### src/rtl/fir_decim_buffer.sv
// Decimates the FIR output stream by DECIM and buffers kept samples in a small FIFO
// drained via valid/ready; define FIR_DECIM_AVG_EN to push the group mean instead.
module fir_decim_buffer #(
  parameter int DATA_W     = 16,
  parameter int DECIM      = 4,
  parameter int DEPTH_LOG2 = 3
) (
  input  logic                  clk,
  input  logic                  rst_n,
  input  logic                  clear,
  input  logic                  in_valid,
  input  logic [DATA_W-1:0]     in_data,
  output logic                  out_valid,
  output logic [DATA_W-1:0]     out_data,
  input  logic                  out_ready,
  output logic [DEPTH_LOG2:0]   fifo_count,
  output logic                  overflow
);

  localparam int PH_W  = $clog2(DECIM);
  localparam int DEPTH = 1 << DEPTH_LOG2;

  logic [PH_W-1:0]       phase;
  logic [DEPTH_LOG2-1:0] wr_ptr;
  logic [DEPTH_LOG2-1:0] rd_ptr;
  logic [DEPTH_LOG2:0]   count;
  logic                  overflow_q;
  logic [DATA_W-1:0]     mem [DEPTH];

  logic                  keep;
  logic                  full;
  logic                  pop;
  logic                  push;
  logic [DATA_W-1:0]     keep_data;

  assign keep = in_valid && (phase == PH_W'(DECIM - 1));
  assign full = (count == (DEPTH_LOG2 + 1)'(DEPTH));
  assign pop  = out_valid && out_ready;
  // A full FIFO still accepts a push when the head leaves in the same cycle.
  assign push = keep && (!full || pop);

`ifdef FIR_DECIM_AVG_EN
  localparam int ACC_W = DATA_W + PH_W;

  logic [ACC_W-1:0] acc;
  logic [ACC_W-1:0] acc_sum;

  function automatic logic [DATA_W-1:0] mean_trunc(input logic [ACC_W-1:0] sum);
    return DATA_W'(sum >> PH_W);
  endfunction

  assign acc_sum   = acc + ACC_W'(in_data);
  assign keep_data = mean_trunc(acc_sum);

  // Group accumulator restarts on every keep, including dropped groups.
  always_ff @(posedge clk or negedge rst_n) begin
    if (!rst_n) begin
      acc <= '0;
    end else if (clear) begin
      acc <= '0;
    end else if (in_valid) begin
      acc <= keep ? '0 : acc_sum;
    end
  end
`else
  assign keep_data = in_data;
`endif

  always_ff @(posedge clk or negedge rst_n) begin
    if (!rst_n) begin
      phase      <= '0;
      wr_ptr     <= '0;
      rd_ptr     <= '0;
      count      <= '0;
      overflow_q <= 1'b0;
    end else if (clear) begin
      phase      <= '0;
      wr_ptr     <= '0;
      rd_ptr     <= '0;
      count      <= '0;
      overflow_q <= 1'b0;
    end else begin
      if (in_valid) phase <= phase + PH_W'(1);
      if (push) wr_ptr <= wr_ptr + DEPTH_LOG2'(1);
      if (pop) rd_ptr <= rd_ptr + DEPTH_LOG2'(1);
      if (push && !pop) begin
        count <= count + (DEPTH_LOG2 + 1)'(1);
      end else if (pop && !push) begin
        count <= count - (DEPTH_LOG2 + 1)'(1);
      end
      if (keep && !push) overflow_q <= 1'b1;
    end
  end

  // Storage is zeroed on reset so the head reads 0 afterwards; clear leaves it intact.
  always_ff @(posedge clk or negedge rst_n) begin
    if (!rst_n) begin
      for (int i = 0; i < DEPTH; i++) mem[i] <= '0;
    end else if (push && !clear) begin
      mem[wr_ptr] <= keep_data;
    end
  end

  assign out_valid  = (count != '0);
  assign out_data   = mem[rd_ptr];
  assign fifo_count = count;
  assign overflow   = overflow_q;

endmodule

### config.mk
export PLATFORM = asap7
export DESIGN_NAME = fir_decim_buffer
export DESIGN_NICKNAME = d
export VERILOG_FILES = /design/src/rtl/fir_decim_buffer.sv
export SDC_FILE = /design/constraint.sdc
export NUM_CORES = 1
export LEC_CHECK = 0
export BUFFER_PORTS_ARGS = -buffer_cell BUFx4_ASAP7_75t_R
export CAP_MARGIN = 15
export CORE_MARGIN = 1.5
export CORE_UTILIZATION = 50
export CORNER = WC
export DETAILED_ROUTE_END_ITERATION = 12
export PLACE_DENSITY = 0.72
export SLEW_MARGIN = 20
export SYNTH_ARGS = -nofsm -noshare
export SYNTH_HDL_FRONTEND = slang
export SYNTH_SLANG_ARGS = --single-unit
### constraint.sdc
# times in ps, capacitances in fF
create_clock -name clk -period 484 [get_ports clk]
set_input_delay 96.8 -clock clk [delete_from_list [all_inputs] [get_ports clk]]
set_output_delay 96.8 -clock clk [all_outputs]
set_load 10 [all_outputs]
==> results_dict.tcl, run 1 <==
set metrics [dict create \
    status "finished with violations" \
    violations "setup timing" \
    mostFrequentLayoutCells "NAND2x1 (180), OA21x2 (144), DFFASRHQNx1 (141), TIEHIx1 (141), INVx1 (64)" \
    placed_cell_area_sq_um 123 \
    syn-cell-area_sq_um 110 \
    worstPathArrival_ps 485 \
    hold_viol 0 \
    synth_area_leaders "DFFASRHQNx1 (49%), NAND2x1 (14%), OA21x2 (13%), OA211x2 (5.4%), INVx1 (2.6%)" \
    fin_crit_sh_pct 120 \
    power_mw 0.900 \
    startpoint_type "flop" \
    crit_path_frequent_cell "BUFx6f" \
    pwr-share-clk_pct 29.5 \
    grt_pass1_vias 6611 \
    die_x_um 17.8 \
    p_comb_share_pct 40.8 \
    skew_ps 7.85 \
    p_leak_nw 1540 \
    cp.required_ps 387 \
    layout_min_cycle_time_ps 582 \
    place.gp.congestion 0.556 \
    final_nets 977 \
    wl_mm 2.24 \
    io_pins 43 \
    cts_tree "built" \
    vias 7569 \
    first_pass_iters 4 \
    grt_max_degree 62 \
    finalNonFillerCells 1076 \
    drc_errors 0 \
    p_sw_mw 0.320 \
    drt_iter0_drc 175 \
    crit_family "compound AO/OA/AOI/OAI gates" \
    drv_slew 0 \
    ys_seq_area_share_pct 48.8 \
    post-place-cells 1036 \
    clk_latency_ps 123 \
    clk_path_buf_depth 2 \
    worst_pin_slew_ps 204 \
    layout.cells.most_common "NAND2x1" \
    port_buffers 42 \
    rows 54 \
    drive_gt1_share_pct 36.8 \
    core_area_sq_um 215 \
    clock_sinks 141 \
    crit_fanout 12 \
    cpPeakStageDelay_ps 88 \
    cp_cell_sequence "BUFx3 -> INVx3 -> BUFx6f -> OA211x2 -> AO21x1 -> OA21x2 -> BUFx6f" \
    ir_drop_v 0.00382 \
    whs_ps 23.5 \
    synth_top_area_share_pct 48.8 \
    gr-total-overflow 0 \
    syn_avg_cell_area_sq_um 0.145 \
    critical_path_class "flop to primary output" \
    setup_slack_ps -98.1 \
    dp_hpwl_mm 1.45 \
    fmax_mhz 1720 \
    regArea_sq_um 53.5 \
    relSlewSlack_pct 36.3 \
    die_y_um 17.8 \
    p_seq_share_pct 29.8 \
    synthCells 755 \
    crit_slowest_cell "DFFASRHQNx1" \
    yosysWarnings 1 \
    endpoint_kind "primary output" \
    rsz0062_at_grt "yes" \
    p_int_mw 0.579 \
    finalSetupViolCount 16 \
    p_sw_share_pct 35.5 \
    synth.distinct_cells 26 \
    stdcell_area_sq_um 130 \
    vias_per_cell 7.03 \
    crit_buf_inv 4 \
    ys_ff_latch 141 \
    multiInputGateArea_sq_um 48.5 \
    cts_buffers 17 \
    cts_max_level 4 \
    clk_pin_slew_ps 23 \
    antenna_cells 0 \
    area_growth_pct 18.8 \
    synth_area_leader_cell "DFFASRHQNx1" \
    hold_class "primary input to asynchronous set/reset pin" \
    cap_violations 0 \
    powerDensity_nw_per_um2 6910 \
    dieArea_sq_um 317 \
    fillCellCount 1145 \
    cts_root_buf "BUFx4" \
    grt_usage_pct 8.58 \
    wl_per_cell_um 2.08 \
    ant_nets 0 \
    initial_core_util_pct 51.0 \
    grt_pass1_wl_mm 3.51 \
]
-- power groups by stage --
| stage | combinational [mW] | clock, mW | sequential (mW) |
|---|---|---|---|
| 2_1_floorplan | 0.264 | 0 | 0.276 |
| 3_3_place_gp | 0.335 | 0 | 0.274 |
| 3_5_place_dp | 0.335 | 0 | 0.274 |
| 4_1_cts | 0.366 | 0.267 | 0.268 |
| 5_1_grt | 0.380 | 0.277 | 0.269 |
| 6_report | 0.367 | 0.265 | 0.268 |
-- path summary, 6_finish.rpt --
kind	from	endpoint	slack [ps]	cells after the start
hold / removal	rst_n	mem[111]$_DFFE_PN0P_	24	3
min in group clk	in_data[5]	mem[101]$_DFFE_PN0P_	27	2
setup reg to reg	fifo_count[2]$_DFFE_PN0P_	mem[22]$_DFFE_PN0P_	16	7
hold reg to reg	mem[18]$_DFFE_PN0P_	mem[18]$_DFFE_PN0P_	102	2
setup / recovery	rd_ptr[0]$_DFFE_PN0P_	out_data[5]	-98	7
max in group asynchronous	rst_n	mem[42]$_DFFE_PN0P_	291	4
-- registers in the layout (all words and copies together), names as in the netlist --
signal and flops:
mem 128, fifo_count 4, rd_ptr 3, wr_ptr 3, phase 2, overflow 1
-- cell usage after synthesis --
library cell and instances:
OR4x2 4, OAI21x1 18, AND2x2 6, BUFx3 5, BUFx2 36, AND4x1 2, BUFx6f 11, NOR2x1 2
NOR2x2 1, OA211x2 51, INVx1 66, AO21x1 23, OR3x1 25, NAND3x2 1, AND3x1 5, NOR3x1 1
AND5x1 1, NAND3x1 1, OA21x2 144, NAND2x1 180, XNOR2x2 4, OR2x2 18, FAx1 1, DFFASRHQNx1 141
OR4x1 7, TIEHIx1 1
-- cells by family after synthesis --
group	after synthesis	synth area share, %
simple gates	254	20.9
compound gates	236	22.6
flops	141	48.8
buf+inv	118	6.89
xor+xnor	4	0.586
fa+ha+maj	1	0.186
other cells	1	0.0399
-- cell type report --
class,count,share of cell area [%]
Sequential cell,141,41.1
Inverter,66,2.26
Tie cell,141,4.74
Clock inverter,10,0.728
Timing Repair Buffer,93,8.24
Clock buffer,22,3.30
Tap cell,108,2.42
Multi-Input combinational cell,495,37.3
-- stage by stage --
step                utilization [%]  setup slack, ps  setup TNS, ps
finish                         60.6            -98.1          -1499
global placement               57.1            -2.74          -10.3
floorplan                         -            -39.4          -39.4
global route                   60.6             -111          -1742
CTS                            60.4            -95.6          -1461
detailed placement             57.1            -6.76          -47.4
-- worst min-delay path, cell delays in order --
cell and delay, ps:
BUFx2 19, BUFx2 24, BUFx6f 54
-- metal layers --
layer / track usage [%] / wire length [um] / vias to the layer above
M7: 0 / 0 / -
M6: 0 / 0 / 0
M5: 1.34 / 27 / 0
M4: 2.51 / 218 / 28
M3: 17.6 / 1140 / 440
M2: 20.4 / 853 / 4339
M1: - / - / 2762
-- timing repair --
action,in CTS,in global routing
pin swaps,3,1
cloned,1,0
hold endpoints to repair,34,1
resized for setup,48,5
setup endpoints to repair,16,59
setup buffers,3,2
hold buffers,1,1
No activity file was read; power rests on OpenSTA's default activity.
==> run 2: changes to the inputs <==
- CORE_UTILIZATION: 50 -> 56
- GPL_TIMING_DRIVEN: unset -> 0
- PLACE_DENSITY: 0.72 -> 0.79
- SETUP_SLACK_MARGIN: unset -> 30.0
==> results_dict.tcl, run 2 (same netlist as run 1, synthesis figures left out) <==
set metrics [dict create \
    status "finished with violations" \
    violations "setup timing" \
    layout.cells.most_common "OA21x2" \
    stdcell_area_sq_um 148 \
    powerDensity_nw_per_um2 6650 \
    endpoint_kind "primary output" \
    drt_iter0_drc 181 \
    area_growth_pct 35.0 \
    dp_hpwl_mm 1.74 \
    placed_cell_area_sq_um 124 \
    drv_slew 0 \
    worstPathArrival_ps 512 \
    r2r-end "fifo_count[2]$_DFFE_PN0P_" \
    fillCellCount 845 \
    vias_per_cell 7.28 \
    vias 8246 \
    first_pass_iters 4 \
    mostFrequentLayoutCells "OA21x2 (144), DFFASRHQNx1 (141), TIEHIx1 (141)" \
    initial_core_util_pct 57.1 \
    setup_slack_ps -125 \
    regArea_sq_um 53.5 \
    cp.required_ps 387 \
    fin_crit_sh_pct 126 \
    port_buffers 41 \
    wl_mm 2.72 \
    postLayoutCoreUtil_pct 77.1 \
    worst_pin_slew_ps 114 \
    top_register "mem" \
    post-place-ws_ps -64.7 \
    largest_reg_flops 128 \
    place.gp.congestion 0.595 \
    startpoint_type "flop" \
    reg2reg_from "fifo_count[2]$_DFFE_PN0P_" \
    rr_worst_depth 10 \
    dieArea_sq_um 289 \
    grt_max_degree 59 \
    skew_ps 8.35 \
    relSlewSlack_pct 64.2 \
    drc_errors 0 \
    ir_drop_v 0.00362 \
    hold_class "primary input to asynchronous set/reset pin" \
    core_area_sq_um 192 \
    layout_min_cycle_time_ps 609 \
    critical_path_class "flop to primary output" \
    io_pins 43 \
    cts_tree "built" \
    finalNonFillerCells 1133 \
    cts_root_buf "BUFx4" \
    ant_nets 0 \
    crit_fanout 10 \
    finalSetupViolCount 17 \
    final_nets 1040 \
    drive_gt1_share_pct 52.2 \
    cts_buffers 17 \
    clk_latency_ps 126 \
    multiInputGateArea_sq_um 55.1 \
    clk_path_buf_depth 2 \
    clk_pin_slew_ps 26 \
    die_x_um 17.0 \
    die_y_um 17.0 \
    wl_per_cell_um 2.40 \
    tns_ps -1890 \
    p_leak_nw 1950 \
    grt_pass1_vias 7272 \
    rows 51 \
    post-place-cells 1040 \
    clock_sinks 141 \
    hold_viol 0 \
    cap_violations 0 \
    grt_usage_pct 11.0 \
    cts_max_level 4 \
    fmax_mhz 1640 \
    rsz0062_at_grt "yes" \
    grt_pass1_wl_mm 3.95 \
    rrSetupSlack_ps -4 \
    antenna_cells 0 \
    gr-total-overflow 0 \
]
## run 2: cell type report
type	count	share of cell area [%]
plain buffers	52	4.93
clock buffers	18	2.40
clock inverters	14	1.71
inverters	66	2.07
multi-input cells	495	37.3
flip-flops and latches	141	36.1
well taps	102	2.01
tie cells	141	4.17
repair buffers	104	9.33
## run 2: worst max-delay path by stage
stage                                         start                         to  slack, ps  cells past startpoint
after global routing          rd_ptr[0]$_DFFE_PN0P_               out_data[12]       -135                      8
after global placement    fifo_count[0]$_DFFE_PN0P_  fifo_count[2]$_DFFE_PN0P_        -60                      9
after floorplan           fifo_count[0]$_DFFE_PN0P_  fifo_count[2]$_DFFE_PN0P_        -39                      9
after detailed placement  fifo_count[0]$_DFFE_PN0P_  fifo_count[2]$_DFFE_PN0P_        -65                      9
after CTS                     rd_ptr[0]$_DFFE_PN0P_               out_data[12]       -117                      8
final                         rd_ptr[1]$_DFFE_PN0P_               out_data[12]       -125                      6
## run 2: per-stage QoR
stage | hold WS [ps] | power (mW)
detailed placement | 100 | 0.618
global placement | 101 | 0.615
finish | 19.0 | 0.984
floorplan | 68.6 | 0.540
CTS | 18.2 | 0.948
global route | 15.6 | 1.01
## run 2: per-layer routing
metal	GRT usage, %	wire length (um)	share of wire (%)	vias up
M6	0	0	0	0
M1	-	-	-	2888
M4	3.07	386	14	49
M5	1.57	46	1.7	0
M3	22.9	1400	51	676
M7	0	0	0	-
M2	26.2	886	33	4633
## run 2: where the power goes
group          switching (mW)  internal [mW]
sequential             0.0166          0.255
combinational           0.223          0.227
clock                   0.126          0.135
total                   0.366          0.616
## run 2: critical path, stage by stage, from the launching register on
cell,delay [ps]
DFFASRHQNx1,97
BUFx6f,44
BUFx2,52
OA211x2,66
OR3x1,50
OA21x2,35
BUFx6f,37
## run 2: what timing repair did
action | in CTS | in global routing
gates cloned | 6 | 6
hold buffers | 3 | 0
pin swaps | 31 | 33
hold endpoints to repair | 27 | 0
endpoints found under the setup margin | 136 | 139
setup buffers | 35 | 11
resized for setup | 178 | 165
==> run 3: changes to the inputs <==
- ABC_AREA: unset -> 1
- CORE_MARGIN: 1.5 -> 0.75
- CORE_UTILIZATION: 56 -> 57
- CTS_BUF_LIST: unset -> BUFx4_ASAP7_75t_R
- PLACE_DENSITY: 0.79 -> 0.8
==> results_dict.tcl, run 3 <==
set metrics [dict create \
    status "finished with violations" \
    violations "setup timing" \
    synthCells 878 \
    synthAdderAreaFrac_pct 0.159 \
    whs_ps 21.7 \
    synth_area_leader_cell "DFFASRHQNx1" \
    clk_pin_slew_ps 38 \
    cp.required_ps 387 \
    cap_violations 0 \
    wl_per_cell_um 2.82 \
    synth_common_cells "DFFASRHQNx1 (141), OA21x2 (133), AND3x1 (116)" \
    rsz0062_at_grt "yes" \
    final_nets 1178 \
    synth.distinct_cells 34 \
    dp_hpwl_mm 2.32 \
    area_growth_pct 29.6 \
    top_register "mem" \
    endpoint_kind "primary output" \
    ir_drop_v 0.00241 \
    postLayoutCoreUtil_pct 74.8 \
    syn_avg_cell_area_sq_um 0.146 \
    initial_core_util_pct 57.7 \
    relSlewSlack_pct 43.4 \
    critical_path_class "flop to primary output" \
    core_area_sq_um 222 \
    wl_mm 3.61 \
    syn-cell-area_sq_um 128 \
    drt_iter0_drc 275 \
    powerDensity_nw_per_um2 4780 \
    ys_ff_latch 141 \
    post-synth-top-count-cell "DFFASRHQNx1" \
    layout_min_cycle_time_ps 582 \
    cts_tree "built" \
    drv_slew 0 \
    finalSetupViolCount 94 \
    grt_pass1_vias 8323 \
    cts_buffers 17 \
    worst_pin_slew_ps 181 \
    setup_slack_ps -97.8 \
    clk_path_buf_depth 2 \
    synth_compound_area_share_pct 22.6 \
    worstPathArrival_ps 485 \
    crit_fanout 6 \
    mostFrequentLayoutCells "DFFASRHQNx1 (141), TIEHIx1 (141), OA21x2 (133)" \
    startpoint_type "flop" \
    largest_reg_flops 128 \
    vias_per_cell 7.86 \
    yosys.area_share.simple_pct 26.1 \
    grt_usage_pct 15.0 \
    clk_latency_ps 116 \
    grt_pass1_wl_mm 4.87 \
    port_buffers 41 \
    gr-total-overflow 0 \
    drc_errors 0 \
    io_pins 43 \
    place.gp.congestion 0.620 \
    p_leak_nw 2520 \
    hold_class "primary input to asynchronous set/reset pin" \
    rows 55 \
    yosysWarnings 1 \
    cts_max_level 4 \
    grt_max_degree 50 \
    synth_top_area_share_pct 41.7 \
    hold_viol 0 \
    ant_nets 0 \
    skew_ps 10.2 \
    ys_seq_area_share_pct 41.7 \
    antenna_cells 0 \
    synth-xor-area-share_pct 0.250 \
    fmax_mhz 1720 \
    synth_comb_area_leader "simple AND/OR/NAND/NOR gates" \
    dieArea_sq_um 272 \
    clock_sinks 141 \
    fin_crit_sh_pct 120 \
    first_pass_iters 4 \
    synth_ff_type "DFFASRHQNx1" \
    die_x_um 16.5 \
    drive_gt1_share_pct 47.0 \
    die_y_um 16.5 \
    vias 10000 \
    synth_area_leaders "DFFASRHQNx1 (42%), OA21x2 (11%), NOR2x2 (8.9%), AND3x1 (7.9%), NOR2x1 (4.3%)" \
    cts_root_buf "BUFx4" \
    synth-async-reset-ratio_pct 100 \
]
run 3: metal layers:
metal / GRT usage [%] / wire length, um / vias up
M7: 0 / 0 / -
M6: 0 / 0 / 0
M5: 2.09 / 74 / 0
M4: 3.57 / 542 / 106
M3: 32.1 / 1890 / 999
M2: 35.4 / 1100 / 5558
M1: - / - / 3368
run 3: report_power, final:
part           leakage [nW]  internal, mW  switching, mW
Clock                  42.5        0.0577          0.104
Sequential              419         0.246        0.00941
Combinational          2060         0.162          0.213
Total                  2520         0.465          0.326
run 3: cells by family after synthesis:
family	after synthesis
xor+xnor	2
flops	141
other cells	1
simple gates	300
fa+ha+maj	1
compound gates	262
buf+inv	171
run 3: per-stage QoR:
stage / setup slack, ps / area (sq um) / std cells / total power [mW] / setup TNS, ps
3_5_place_dp: -51.9 / 144 / 1172 / 0.567 / -1095
6_report: -97.8 / 166 / 1277 / 0.794 / -2406
3_3_place_gp: -48.3 / 143 / 1169 / 0.564 / -943
5_1_grt: -108 / 166 / 1277 / 0.810 / -3525
2_1_floorplan: -22.6 / 135 / 1018 / 0.496 / -22.6
4_1_cts: -90.0 / 152 / 1229 / 0.767 / -1273
run 3: final cells by class:
cell class,count,area (sq um)
Sequential cell,141,53.5
Buffer,71,10.8
Inverter,100,4.56
Fill cell,957,56.0
Timing Repair Buffer,119,16.0
Tap cell,110,3.21
Clock buffer,17,1.74
Tie cell,141,6.17
Clock inverter,13,0.977
Multi-Input combinational cell,565,69.3
run 3: path summary, 6_finish.rpt:
check | start | end | slack (ps) | cells after the start
max | rd_ptr[0]$_DFFE_PN0P_ | out_data[5] | -98 | 7
min | rst_n | wr_ptr[2]$_DFFE_PN0P_ | 22 | 3
max reg2reg | fifo_count[1]$_DFFE_PN0P_ | mem[69]$_DFFE_PN0P_ | -24 | 11
min reg2reg | mem[74]$_DFFE_PN0P_ | mem[74]$_DFFE_PN0P_ | 103 | 2
max in group asynchronous | rst_n | mem[51]$_DFFE_PN0P_ | 314 | 5
min in group clk | in_valid | phase[0]$_DFFE_PN0P_ | 28 | 2
run 3: worst max-delay path, stage by stage (launching register included):
cell         delay (ps)
DFFASRHQNx1         118
BUFx3                52
BUFx6f               33
AO21x1               36
AO21x1               35
AND3x1               27
AOI21x1              26
BUFx6f               41
run 3: timing repair:
action,CTS,global route
endpoints found under the setup margin,144,143
setup buffers,22,28
endpoints found under the hold margin,12,0
pin swaps,13,44
hold buffers,3,0
cloned,2,21
resized for setup,103,167
